[config.mk]
export PLATFORM = asap7
export DESIGN_NAME = alu_issue_stage_flat
export DESIGN_NICKNAME = d
export VERILOG_FILES = /design/src/rtl/alu_issue_stage_pkg.sv /design/src/rtl/alu_issue_stage_if.sv /design/src/rtl/alu_issue_stage_operand_select.sv /design/src/rtl/alu_issue_stage.sv /design/src/flat_wrapper.sv
export SDC_FILE = /design/constraint.sdc
export NUM_CORES = 1
export LEC_CHECK = 0
export CAP_MARGIN = 30
export CORE_MARGIN = 2
export CORE_UTILIZATION = 60
export CORNER = TC
export DETAILED_ROUTE_END_ITERATION = 6
export DONT_BUFFER_PORTS = 1
export GPL_TIMING_DRIVEN = 0
export PLACE_DENSITY_LB_ADDON = 0.25
export SLEW_MARGIN = 40
export SYNTH_ARGS = -nofsm -noshare
export SYNTH_HDL_FRONTEND = slang
export SYNTH_HIERARCHICAL = 1
export SYNTH_MINIMUM_KEEP_SIZE = 0
export SYNTH_SLANG_ARGS = --single-unit
[constraint.sdc]
# times in ps, capacitances in fF
create_clock -name clk -period 386 [get_ports clk]
set_input_delay 77.2 -clock clk [delete_from_list [all_inputs] [get_ports clk]]
set_output_delay 77.2 -clock clk [all_outputs]
set_load 1 [all_outputs]
[src/rtl/alu_issue_stage_pkg.sv]
// Shared definitions for the ALU issue stage: immediate modes, state encoding
// and register-index width.
package alu_issue_stage_pkg;

    localparam int REG_IDX_W = 5;

    localparam logic [1:0] IMM_RT   = 2'b00;
    localparam logic [1:0] IMM_ZEXT = 2'b01;
    localparam logic [1:0] IMM_SEXT = 2'b10;

    typedef enum logic [1:0] {
        ST_EMPTY = 2'b00,
        ST_FULL  = 2'b01,
        ST_SKID  = 2'b10
    } state_t;

endpackage

[src/rtl/alu_issue_stage_if.sv]
// Upstream, forwarding and downstream handshake bundle of the ALU issue stage.
// The slave modport is the stage's view; master is the surrounding pipeline.
interface alu_issue_stage_if
    import alu_issue_stage_pkg::*;
#(
    parameter int n = 32
);
    logic                 flush;
    logic                 in_valid;
    logic                 in_ready;
    logic [REG_IDX_W-1:0] in_rs_idx;
    logic [n-1:0]         in_rs_val;
    logic [REG_IDX_W-1:0] in_rt_idx;
    logic [n-1:0]         in_rt_val;
    logic [15:0]          in_imm;
    logic [1:0]           in_imm_mode;
    logic [3:0]           in_af;
    logic                 in_i;
    logic [REG_IDX_W-1:0] in_rd_idx;
    logic                 fwd_we;
    logic [REG_IDX_W-1:0] fwd_idx;
    logic [n-1:0]         fwd_val;
    logic                 out_valid;
    logic                 out_ready;
    logic [n-1:0]         out_a;
    logic [n-1:0]         out_b;
    logic [3:0]           out_af;
    logic                 out_i;
    logic [REG_IDX_W-1:0] out_rd_idx;

    modport slave (
        input  flush, in_valid, in_rs_idx, in_rs_val, in_rt_idx, in_rt_val,
               in_imm, in_imm_mode, in_af, in_i, in_rd_idx,
               fwd_we, fwd_idx, fwd_val, out_ready,
        output in_ready, out_valid, out_a, out_b, out_af, out_i, out_rd_idx
    );

    modport master (
        output flush, in_valid, in_rs_idx, in_rs_val, in_rt_idx, in_rt_val,
               in_imm, in_imm_mode, in_af, in_i, in_rd_idx,
               fwd_we, fwd_idx, fwd_val, out_ready,
        input  in_ready, out_valid, out_a, out_b, out_af, out_i, out_rd_idx
    );

endinterface

[src/rtl/alu_issue_stage_operand_select.sv]
// Operand resolution: forwarding from the downstream result (never for index 0)
// or zero/sign extension of the immediate.
module operand_select
    import alu_issue_stage_pkg::*;
#(
    parameter int n = 32
) (
    input  logic [REG_IDX_W-1:0] idx,
    input  logic [n-1:0]         val,
    input  logic [15:0]          imm,
    input  logic [1:0]           imm_mode,
    input  logic                 fwd_we,
    input  logic [REG_IDX_W-1:0] fwd_idx,
    input  logic [n-1:0]         fwd_val,
    output logic [n-1:0]         operand
);

    always_comb begin
        operand = val;
        if (fwd_we && (fwd_idx == idx) && (idx != '0))
            operand = fwd_val;
        // Reserved mode 11 falls through to the register path.
        case (imm_mode)
            IMM_ZEXT: operand = {{(n-16){1'b0}}, imm};
            IMM_SEXT: operand = {{(n-16){imm[15]}}, imm};
            default:  ;
        endcase
    end

endmodule

[src/rtl/alu_issue_stage.sv]
// ALU issue stage: resolves operands at acceptance and registers them for the ALU.
// Define ALU_ISSUE_SKID_EN for a skid entry that cuts the out_ready -> in_ready path.
module alu_issue_stage
    import alu_issue_stage_pkg::*;
#(
    parameter int n = 32
) (
    input logic               clk,
    input logic               rst,
    alu_issue_stage_if.slave  bus
);

    state_t               state;
    logic [n-1:0]         a_sel;
    logic [n-1:0]         b_sel;
    logic                 accept;
    logic                 drain;

    logic [n-1:0]         out_a_q;
    logic [n-1:0]         out_b_q;
    logic [3:0]           out_af_q;
    logic                 out_i_q;
    logic [REG_IDX_W-1:0] out_rd_q;

    operand_select #(.n(n)) u_sel_a (
        .idx      (bus.in_rs_idx),
        .val      (bus.in_rs_val),
        .imm      ('0),
        .imm_mode (IMM_RT),
        .fwd_we   (bus.fwd_we),
        .fwd_idx  (bus.fwd_idx),
        .fwd_val  (bus.fwd_val),
        .operand  (a_sel)
    );

    operand_select #(.n(n)) u_sel_b (
        .idx      (bus.in_rt_idx),
        .val      (bus.in_rt_val),
        .imm      (bus.in_imm),
        .imm_mode (bus.in_imm_mode),
        .fwd_we   (bus.fwd_we),
        .fwd_idx  (bus.fwd_idx),
        .fwd_val  (bus.fwd_val),
        .operand  (b_sel)
    );

    assign bus.out_valid  = (state != ST_EMPTY);
    assign bus.out_a      = out_a_q;
    assign bus.out_b      = out_b_q;
    assign bus.out_af     = out_af_q;
    assign bus.out_i      = out_i_q;
    assign bus.out_rd_idx = out_rd_q;

    assign accept = bus.in_valid & bus.in_ready;
    assign drain  = bus.out_valid & bus.out_ready;

`ifdef ALU_ISSUE_SKID_EN
    logic [n-1:0]         skid_a_q;
    logic [n-1:0]         skid_b_q;
    logic [3:0]           skid_af_q;
    logic                 skid_i_q;
    logic [REG_IDX_W-1:0] skid_rd_q;

    assign bus.in_ready = ~rst & ~bus.flush & (state != ST_SKID);

    always_ff @(posedge clk) begin
        if (rst) begin
            state     <= ST_EMPTY;
            out_a_q   <= '0;
            out_b_q   <= '0;
            out_af_q  <= '0;
            out_i_q   <= 1'b0;
            out_rd_q  <= '0;
            skid_a_q  <= '0;
            skid_b_q  <= '0;
            skid_af_q <= '0;
            skid_i_q  <= 1'b0;
            skid_rd_q <= '0;
        end else if (bus.flush) begin
            state <= ST_EMPTY;
        end else begin
            case (state)
                ST_EMPTY, ST_FULL: begin
                    if (accept && (drain || state == ST_EMPTY)) begin
                        state    <= ST_FULL;
                        out_a_q  <= a_sel;
                        out_b_q  <= b_sel;
                        out_af_q <= bus.in_af;
                        out_i_q  <= bus.in_i;
                        out_rd_q <= bus.in_rd_idx;
                    end else if (accept) begin
                        state     <= ST_SKID;
                        skid_a_q  <= a_sel;
                        skid_b_q  <= b_sel;
                        skid_af_q <= bus.in_af;
                        skid_i_q  <= bus.in_i;
                        skid_rd_q <= bus.in_rd_idx;
                    end else if (drain) begin
                        state <= ST_EMPTY;
                    end
                end
                ST_SKID: begin
                    if (drain) begin
                        state    <= ST_FULL;
                        out_a_q  <= skid_a_q;
                        out_b_q  <= skid_b_q;
                        out_af_q <= skid_af_q;
                        out_i_q  <= skid_i_q;
                        out_rd_q <= skid_rd_q;
                    end
                end
                default: state <= ST_EMPTY;
            endcase
        end
    end
`else
    assign bus.in_ready = ~rst & ~bus.flush & (~bus.out_valid | bus.out_ready);

    always_ff @(posedge clk) begin
        if (rst) begin
            state    <= ST_EMPTY;
            out_a_q  <= '0;
            out_b_q  <= '0;
            out_af_q <= '0;
            out_i_q  <= 1'b0;
            out_rd_q <= '0;
        end else if (bus.flush) begin
            state <= ST_EMPTY;
        end else if (accept) begin
            // in_ready already guarantees the held entry drains this cycle.
            state    <= ST_FULL;
            out_a_q  <= a_sel;
            out_b_q  <= b_sel;
            out_af_q <= bus.in_af;
            out_i_q  <= bus.in_i;
            out_rd_q <= bus.in_rd_idx;
        end else if (drain) begin
            state <= ST_EMPTY;
        end
    end
`endif

endmodule

[src/flat_wrapper.sv]
// flat-port wrapper written by rule: the top's interface ports become plain ports
module alu_issue_stage_flat import alu_issue_stage_pkg::*;
#(
    parameter int n = 32
)
  (clk, rst, bus_flush, bus_in_valid, bus_in_rs_idx, bus_in_rs_val, bus_in_rt_idx, bus_in_rt_val, bus_in_imm, bus_in_imm_mode, bus_in_af, bus_in_i, bus_in_rd_idx, bus_fwd_we, bus_fwd_idx, bus_fwd_val, bus_out_ready, bus_in_ready, bus_out_valid, bus_out_a, bus_out_b, bus_out_af, bus_out_i, bus_out_rd_idx);
  alu_issue_stage_if #(.n(n)) bus_i ();
  input logic clk;
  input logic rst;
  input wire logic [$bits(bus_i.flush)-1:0] bus_flush;
  input wire logic [$bits(bus_i.in_valid)-1:0] bus_in_valid;
  input wire logic [$bits(bus_i.in_rs_idx)-1:0] bus_in_rs_idx;
  input wire logic [$bits(bus_i.in_rs_val)-1:0] bus_in_rs_val;
  input wire logic [$bits(bus_i.in_rt_idx)-1:0] bus_in_rt_idx;
  input wire logic [$bits(bus_i.in_rt_val)-1:0] bus_in_rt_val;
  input wire logic [$bits(bus_i.in_imm)-1:0] bus_in_imm;
  input wire logic [$bits(bus_i.in_imm_mode)-1:0] bus_in_imm_mode;
  input wire logic [$bits(bus_i.in_af)-1:0] bus_in_af;
  input wire logic [$bits(bus_i.in_i)-1:0] bus_in_i;
  input wire logic [$bits(bus_i.in_rd_idx)-1:0] bus_in_rd_idx;
  input wire logic [$bits(bus_i.fwd_we)-1:0] bus_fwd_we;
  input wire logic [$bits(bus_i.fwd_idx)-1:0] bus_fwd_idx;
  input wire logic [$bits(bus_i.fwd_val)-1:0] bus_fwd_val;
  input wire logic [$bits(bus_i.out_ready)-1:0] bus_out_ready;
  output wire logic [$bits(bus_i.in_ready)-1:0] bus_in_ready;
  output wire logic [$bits(bus_i.out_valid)-1:0] bus_out_valid;
  output wire logic [$bits(bus_i.out_a)-1:0] bus_out_a;
  output wire logic [$bits(bus_i.out_b)-1:0] bus_out_b;
  output wire logic [$bits(bus_i.out_af)-1:0] bus_out_af;
  output wire logic [$bits(bus_i.out_i)-1:0] bus_out_i;
  output wire logic [$bits(bus_i.out_rd_idx)-1:0] bus_out_rd_idx;
  assign bus_i.flush = bus_flush;
  assign bus_i.in_valid = bus_in_valid;
  assign bus_i.in_rs_idx = bus_in_rs_idx;
  assign bus_i.in_rs_val = bus_in_rs_val;
  assign bus_i.in_rt_idx = bus_in_rt_idx;
  assign bus_i.in_rt_val = bus_in_rt_val;
  assign bus_i.in_imm = bus_in_imm;
  assign bus_i.in_imm_mode = bus_in_imm_mode;
  assign bus_i.in_af = bus_in_af;
  assign bus_i.in_i = bus_in_i;
  assign bus_i.in_rd_idx = bus_in_rd_idx;
  assign bus_i.fwd_we = bus_fwd_we;
  assign bus_i.fwd_idx = bus_fwd_idx;
  assign bus_i.fwd_val = bus_fwd_val;
  assign bus_i.out_ready = bus_out_ready;
  assign bus_in_ready = bus_i.in_ready;
  assign bus_out_valid = bus_i.out_valid;
  assign bus_out_a = bus_i.out_a;
  assign bus_out_b = bus_i.out_b;
  assign bus_out_af = bus_i.out_af;
  assign bus_out_i = bus_i.out_i;
  assign bus_out_rd_idx = bus_i.out_rd_idx;
  alu_issue_stage #(.n(n)) u_core (.clk(clk), .rst(rst), .bus(bus_i));
endmodule
==> impl_metrics.yaml, run 1 <==
setup_path:
  reg2reg_to: "u_core/bus.out_a[18]"
  reg2reg_slack_ps: 170
  end_kind: "primary output"
  worstSetupPathType: "reg2out"
  worstRegToRegCells: 5
  critPathLaunchType: "flop"
  cp.required_ps: 309
  r2r_start: "u_core/state[0]"
  critPathArrivalTime_ps: 220
  crit_fanout: 10
synthesis:
  synth-adder-area-share_pct: 0
  syn_inst: 761
  yosysMostFrequentCell: "AND4x1"
  avgSynthCellArea_um2: 0.121
  synthFlopType: "DFFHQNx1"
  synth-seq-cells: 75
  ys_seq_area_share_pct: 23.7
  syn_area_um2: 92.4
  synth_xor_area_share_pct: 2.08
  synth_compound_area_share_pct: 28.4
  yosysWarnings: 35
  synth_comb_area_leader: "simple AND/OR/NAND/NOR gates"
  synth_area_leaders: "DFFHQNx1 (24%), OA31x2 (15%), AND4x1 (12%)"
  yosys.area_share.simple_pct: 34.0
  synthArstFlopShare_pct: 0
  yosysTopAreaCellShare_pct: 23.7
  synth_largest_area_cell: "DFFHQNx1"
  ys_top_cells_by_count: "AND4x1 (106), INVx1 (82), DFFHQNx1 (75)"
  yosysUniqueCellTypes: 29
timing:
  final-setup-viol-count: 0
  rsz0062_at_grt: "false"
  slew_headroom_pct: 79.6
  finalCriticalPeriod_ps: 297
  finalSetupTns_ps: 0
  finalHoldViolCount: 0
  clock.fmax_mhz: 3360
  holdWs_ps: 25.9
  fin_skew_ps: 3.27
  drv_slew: 0
  fin_crit_sh_pct: 77.0
  tightest_slew_ps: 65.2
global_route:
  grt_use_total_pct: 11.6
  grt_pass1_vias: 6816
  grt_pass1_wl_um: 3870
  grt_max_degree: 12
  gr-total-overflow: 0
detailed_routing:
  drt-total-wl_um: 2690
  drt-initial-drc-count: 223
  wl_per_cell_um: 3.03
  drc_errors: 0
  drt-vias-per-instance: 8.57
  dr.pass1.iters: 4
  num_vias: 7601
  ant_nets: 0
run_status:
  status: "finished clean"
power_and_ir_drop:
  peakVddDrop_mv: 2.07
  p_total_uw: 606
  p_leak_uw: 0.0815
  pwr_density_cell_nw_per_um2: 6210
floorplan:
  core-area_um2: 150
  io_pins: 221
  die_w_um: 16.4
  fp.dieArea_um2: 269
  rows: 45
  die_h_um: 16.4
  start_util_pct: 61.8
final_layout:
  synthToLayoutAreaGrowth_pct: 5.60
  fin_cells: 887
  final_cell_area_um2: 97.6
  diodes: 0
  nets: 939
  drive_above_1_share_pct: 37.8
place:
  gp_congestion: 0.643
  dp_hpwl_um: 2220
  placed_cells_incl_taps: 873
  port_buffers: 0
  place_area_um2: 96.0
clock_network:
  cts_buffers: 9
  cts_max_path_buffers: 2
  clk_pin_slew_worst_paths_ps: 24
  cts_tree: "done"
  ctsHoldBuffers: 0
  clkLatencyLatePin_ps: 63
  post_cts_resized: 0
  htreeDepth: 3
  postCtsSetupRepairBufs: 0
  clock_sinks: 75
  cts_root_buffer: "BUFx4"
worst_hold_path:
  holdCritStartpoint: "bus_in_af[3]"
  hold_path_depth: 2
  holdPathEnd: "u_core/bus.out_af[3]"
  min_path_type: "in2reg"
job:
  cap_violations: 0
==> per-stage QoR <==
| stage | utilization (%) | worst slack (ps) |
|---|---|---|
| 6_report | 65.3 | 88.7 |
| 5_1_grt | 65.3 | 81.4 |
| 4_1_cts | 65.3 | 87.2 |
| 3_5_place_dp | 64.2 | 60.3 |
| 3_3_place_gp | 64.2 | 62.4 |
| 2_1_floorplan | - | 84.2 |
==> worst max-delay path by stage <==
stage | from | end | slack (ps) | cells after the start
2_1_floorplan | bus_fwd_idx[4] | u_core/bus.out_b[1] | 84 | 7
3_3_place_gp | bus_fwd_idx[4] | u_core/bus.out_b[0] | 62 | 7
3_5_place_dp | bus_fwd_idx[2] | u_core/bus.out_b[14] | 60 | 7
4_1_cts | u_core/state[0] | bus_in_ready | 87 | 3
5_1_grt | u_core/state[0] | bus_in_ready | 81 | 3
6_report | u_core/state[0] | bus_in_ready | 89 | 3
==> flip-flops by register name (all words and copies together) (netlist names) <==
name / cells
u_core/bus.out_a: 32
u_core/bus.out_b: 32
u_core/bus.out_rd_idx: 5
u_core/bus.out_af: 4
u_core/bus.out_i: 1
u_core/state: 1
==> per-layer routing <==
metal,share of wire [%],vias up,wire [um],global-route usage (%)
M7,0,-,0,0
M6,0,0,0,0
M5,12,0,311,7.80
M4,17,156,460,7.43
M3,40,737,1070,19.9
M2,32,3863,849,22.8
M1,-,2845,-,-
==> layout by cell type (no fill, tap or decap) <==
cell and instances:
INVx3 1, BUFx2 67, OR3x1 2, AO21x1 28
TIELOx1 23, BUFx3 21, NOR2x2 1, AND5x1 32
BUFx10 2, BUFx4f 3, NOR3x1 2, AND3x1 34
NOR2x1 74, AO21x2 48, BUFx6f 3, XNOR2x2 2
AO211x2 2, INVx1 82, OR2x2 32, XOR2x2 10
OA211x2 32, OA31x2 64, OA21x2 1, AOI211x1 2
AND4x1 106, DFFHQNx1 75, NAND3x2 1, BUFx4 9
OR2x6 1, OR4x1 34, AOI21x1 2, AND2x2 1
==> worst max-delay path: stages (launching register included) <==
cell	delay, ps
DFFHQNx1	58
OR2x6	36
BUFx2	33
AND2x2	28
==> kinds of logic (layout without fill, tap and decap cells) <==
group           after synthesis  in the layout
buf+inv                     174            188
simple gates                320            320
other cells                   1             23
compound gates              179            179
xor+xnor                     12             12
flops                        75             75
==> where the power goes <==
group          total, uW  internal [uW]  switching [uW]
combinational        195           94.4             100
sequential           262            251            10.8
clock                149           71.8            77.4
total                606            417             189
==> area by class of cell <==
type | count | area [um2]
Fill cell | 832 | 52.0
Inverter | 82 | 3.59
Tie cell | 23 | 1.01
Clock inverter | 1 | 0.0729
Buffer | 92 | 7.32
Clock buffer | 13 | 1.52
Sequential cell | 75 | 21.9
Tap cell | 90 | 2.62
Multi-Input combinational cell | 511 | 59.6
Power figures use the tool's default switching activity.
==> run 2, diff against run 1 <==
Settings changed: ABC_AREA from default to 1.
Clock period 386 ps to 310 ps, I/O delays scaled along.
==> impl_metrics.yaml, run 2 <==
run_status:
  status: "finished clean"
synthesis:
  avgSynthCellArea_um2: 0.123
  syn_area_um2: 91.4
  yosysWarnings: 35
  synth_area_leaders: "OAI21x1 (26%), DFFHQNx1 (24%), NAND3x1 (13%)"
  synthArstFlopShare_pct: 0
  yosys.area_share.simple_pct: 26.4
  synth_xor_area_share_pct: 0.702
  yosysTopAreaCellShare_pct: 26.0
  ys_top_cells_by_count: "OAI21x1 (204), INVx1 (105), NOR2x1 (77)"
  ys_seq_area_share_pct: 23.9
  synth-seq-cells: 75
  synth_largest_area_cell: "OAI21x1"
  syn_inst: 744
  synth_comb_area_leader: "compound AO/OA/AOI/OAI gates"
  synth_compound_area_share_pct: 36.5
  yosysMostFrequentCell: "OAI21x1"
  yosysUniqueCellTypes: 22
  synth-adder-area-share_pct: 0
  synthFlopType: "DFFHQNx1"
timing:
  holdWs_ps: 19.9
  drv_slew: 0
  clock.fmax_mhz: 3650
  rsz0062_at_grt: "false"
  finalSetupTns_ps: 0
  fin_skew_ps: 5.21
  fin_crit_sh_pct: 88.3
  slew_headroom_pct: 77.1
  final-setup-viol-count: 0
  tightest_slew_ps: 73.3
  finalHoldViolCount: 0
  finalCriticalPeriod_ps: 274
setup_path:
  critPathLaunchType: "flop"
  crit_fanout: 10
  cp.required_ps: 248
  worstSetupPathType: "reg2out"
  end_kind: "primary output"
  critPathArrivalTime_ps: 212
  r2r_start: "u_core/state[0]"
  worstSetupStartpoint: "u_core/state[0]"
global_route:
  gr-total-overflow: 0
  grt_use_total_pct: 10.3
  grt_pass1_wl_um: 3380
  grt_pass1_vias: 5919
  grt_max_degree: 14
power_and_ir_drop:
  pwr_density_cell_nw_per_um2: 7620
  p_sw_share_pct: 33.9
  p_comb_share_pct: 28.2
  intPower_uw: 492
  seqPwrFrac_pct: 40.4
  p_leak_uw: 0.0777
  peakVddDrop_mv: 2.87
  pwr-share-clk_pct: 31.4
  switchingPower_uw: 253
place:
  dp_hpwl_um: 2010
  gp_congestion: 0.607
  port_buffers: 0
worst_hold_path:
  holdCritStartpoint: "bus_in_af[3]"
  min_path_type: "in2reg"
floorplan:
  die_w_um: 16.3
  rows: 45
  core-area_um2: 149
  die_h_um: 16.3
  start_util_pct: 61.4
  fp.dieArea_um2: 267
  io_pins: 221
clock_network:
  post_cts_resized: 0
  cts_max_path_buffers: 2
  postCtsSetupRepairBufs: 0
  cts_tree: "done"
  cts_root_buffer: "BUFx4"
  cts_buffers: 9
  htreeDepth: 3
  clock_sinks: 75
  clkLatencyLatePin_ps: 66
  clk_pin_slew_worst_paths_ps: 27
  ctsHoldBuffers: 2
detailed_routing:
  num_vias: 6395
  ant_nets: 0
  dr.pass1.iters: 4
  drt-initial-drc-count: 87
  drt-total-wl_um: 2310
  drc_errors: 0
  drt-vias-per-instance: 7.27
  wl_per_cell_um: 2.62
job:
  cap_violations: 0
final_layout:
  drive_above_1_share_pct: 12.8
  final_common_cell: "OAI21x1"
  nets: 930
  diodes: 0
  layout_common_cells: "OAI21x1 (204), INVx1 (105), NOR2x1 (77)"
  synthToLayoutAreaGrowth_pct: 7.02
## run 2: logic make-up (layout without fill, tap and decap cells)
| group | count (synthesis) | count (layout) |
|---|---|---|
| AO/OA/AOI/OAI | 285 | 285 |
| other | 1 | 21 |
| flip-flops | 75 | 75 |
| buffers and inverters | 174 | 200 |
| XOR/XNOR | 4 | 4 |
| AND/OR/NAND/NOR | 205 | 205 |
## run 2: worst paths after layout
| path | slack (ps) | endpoint | depth (start not counted) |
|---|---|---|---|
| worst max-delay path | 36 | bus_in_ready | 3 |
| worst max register to register | 77 | u_core/bus.out_b[6] | 7 |
| worst min-delay path | 20 | u_core/bus.out_af[3] | 3 |
| worst min register to register | 68 | u_core/bus.out_b[3] | 3 |
## run 2: worst max-delay path: stages, from the launching register on
cell and delay, ps:
DFFHQNx1 60, NOR2x1 20, NOR2x1 23, BUFx3 40
## run 2: area by class of cell
| type | instances | area, um2 |
|---|---|---|
| Buffer | 66 | 6.60 |
| Clock buffer | 12 | 1.87 |
| Clock inverter | 4 | 0.321 |
| Fill cell | 778 | 51.1 |
| Inverter | 108 | 4.77 |
| Multi-Input combinational cell | 494 | 58.1 |
| Sequential cell | 75 | 21.9 |
| Tap cell | 90 | 2.62 |
| Tie cell | 21 | 0.919 |
| Timing Repair Buffer | 10 | 0.729 |
## run 2: stage by stage
step | setup WS, ps | cell area [um2] | total power [uW] | utilization (%) | cells
5_1_grt | 21.0 | 97.8 | 768 | 65.7 | 880
3_5_place_dp | 29.5 | 94.9 | 520 | 63.7 | 854
6_report | 36.2 | 97.8 | 745 | 65.7 | 880
3_3_place_gp | 31.9 | 94.9 | 518 | 63.7 | 854
2_1_floorplan | 55.4 | 92.3 | 502 | - | 764
4_1_cts | 34.2 | 97.3 | 745 | 65.3 | 872
## run 2: per-layer routing
metal / routed length, um / vias up / GRT usage (%)
M7: 0 / - / 0
M6: 0 / 0 / 0
M5: 381 / 0 / 9.80
M4: 302 / 178 / 5.95
M3: 906 / 428 / 16.9
M2: 719 / 3297 / 19.1
M1: - / 2492 / -
## run 2: power groups by stage
| stage | combinational, uW | sequential [uW] | clock, uW |
|---|---|---|---|
| 6_report | 210 | 301 | 234 |
| 5_1_grt | 221 | 302 | 245 |
| 4_1_cts | 208 | 301 | 236 |
| 3_5_place_dp | 207 | 314 | 0 |
| 3_3_place_gp | 204 | 314 | 0 |
| 2_1_floorplan | 188 | 314 | 0 |
==> run 3, diff against run 2 <==
Settings changed: PLACE_DENSITY from default to 0.78, PLACE_DENSITY_LB_ADDON 0.25 to default.
==> impl_metrics.yaml, run 3 (synthesized netlist as in run 2, its figures left out) <==
power_and_ir_drop:
  peakVddDrop_mv: 2.99
  p_total_uw: 733
  pwr_density_cell_nw_per_um2: 7510
  p_leak_uw: 0.0774
final_layout:
  multi_input_comb_area_um2: 58.1
  n_fill_cell: 813
  layout_common_cells: "OAI21x1 (204), INVx1 (105), NOR2x1 (77)"
  final_common_cell: "OAI21x1"
  synthToLayoutAreaGrowth_pct: 6.76
  seq_area_um2: 21.9
  diodes: 0
  nets: 929
  drive_above_1_share_pct: 12.6
job:
  cap_violations: 0
setup_path:
  worstSetupPathType: "reg2out"
  critPathLaunchType: "flop"
  cp.required_ps: 248
  worstRegToRegCells: 7
  reg2reg_to: "u_core/bus.out_rd_idx[3]"
  critPathArrivalTime_ps: 211
  end_kind: "primary output"
  r2r_start: "u_core/state[0]"
  reg2reg_slack_ps: 76
  crit_fanout: 10
timing:
  fin_skew_ps: 5.41
  finalCriticalPeriod_ps: 273
  tightest_slew_ps: 74.6
  clock.fmax_mhz: 3660
  finalHoldViolCount: 0
  rsz0062_at_grt: "false"
  finalSetupTns_ps: 0
  final-setup-viol-count: 0
  drv_slew: 0
  fin_crit_sh_pct: 88.2
  slew_headroom_pct: 76.7
place:
  gp_congestion: 0.601
  dp_hpwl_um: 2010
  port_buffers: 0
clock_network:
  cts_tree: "done"
  clock_sinks: 75
  htreeDepth: 3
  cts_max_path_buffers: 2
  clk_pin_slew_worst_paths_ps: 26
  clkLatencyLatePin_ps: 65
  cts_root_buffer: "BUFx4"
  cts_buffers: 9
  post_cts_resized: 0
worst_hold_path:
  holdCritStartpoint: "bus_in_rd_idx[3]"
  hold_path_depth: 2
  holdPathEnd: "u_core/bus.out_rd_idx[3]"
  min_path_type: "in2reg"
floorplan:
  die_w_um: 16.3
  fp.dieArea_um2: 267
  die_h_um: 16.3
  io_pins: 221
  core-area_um2: 149
  start_util_pct: 61.4
  rows: 45
detailed_routing:
  dr.pass1.iters: 3
  drt-total-wl_um: 2310
  ant_nets: 0
  drc_errors: 0
  drt-vias-per-instance: 7.28
  wl_per_cell_um: 2.63
  num_vias: 6393
  drt-initial-drc-count: 93
global_route:
  grt_pass1_wl_um: 3410
  gr-total-overflow: 0
  grt_max_degree: 13
  grt_pass1_vias: 6067
  grt_use_total_pct: 10.4
run_status:
  status: "finished clean"
## run 3: cell types whose count changed in the layout (fill, tap and decap cells not counted)
cell | previous run | this run
BUFx10 | 0 | 2
BUFx2 | 40 | 38
BUFx24 | 2 | 1
BUFx4f | 0 | 1
INVx3 | 3 | 2
INVx5 | 1 | 0
## run 3: worst max path at each step
stage	to	slack (ps)	depth (start not counted)	start
finish	bus_in_ready	37	3	u_core/state[0]
global route	bus_in_ready	26	3	u_core/state[0]
CTS	bus_in_ready	35	3	u_core/state[0]
detailed placement	u_core/bus.out_b[0]	32	10	bus_fwd_idx[3]
global placement	u_core/bus.out_b[0]	32	10	bus_fwd_idx[3]
floorplan	u_core/bus.out_a[11]	55	10	bus_fwd_idx[1]
## run 3: power breakdown
group / leakage, uW / total, uW / switching, uW / internal, uW
clock: 0.00269 / 221 / 102 / 119
combinational: 0.0582 / 210 / 142 / 68.4
sequential: 0.0165 / 301 / 2.61 / 299
total: 0.0774 / 733 / 246 / 487
## run 3: critical path: stages, from the launching register on
cell and delay, ps:
DFFHQNx1 60, NOR2x1 21, NOR2x1 22, BUFx3 40
## run 3: through the flow
stage	setup slack, ps	utilization, %	cell area, um2	hold slack (ps)	cells
after global placement	32.1	63.7	94.9	68.7	854
after detailed placement	31.7	63.7	94.9	69.2	854
after global routing	26.4	65.5	97.6	2.15	878
final	36.5	65.5	97.6	6.80	878
after floorplan	55.4	-	92.3	65.3	764
after CTS	35.0	65.1	97.0	0.712	869
## run 3: cell type report
class	instances	area share, %
multi-input combinational	494	59.6
sequential	75	22.4
buffer	66	6.77
inverter	108	4.88
tap	90	2.69
clock buffer	13	1.93
tie	21	0.941
timing repair buffer	9	0.672
clock inverter	2	0.149
## run 3: per-layer routing
metal  routed length [um]  track usage (%)  part of all wire [%]  up-vias
M2                    712             19.2                    31     3302
M6                      0                0                     0        0
M1                      -                -                     -     2489
M4                    311             5.75                    13      176
M7                      0                0                     0        -
M3                    925             17.7                    40      426
M5                    359             9.45                    16        0
## run 3: what timing repair did
| action | 4_1_cts | 5_1_grt |
|---|---|---|
| setup buffers | 0 | 0 |
| hold buffers | 0 | 9 |
| endpoints found under the hold margin | 0 | 9 |
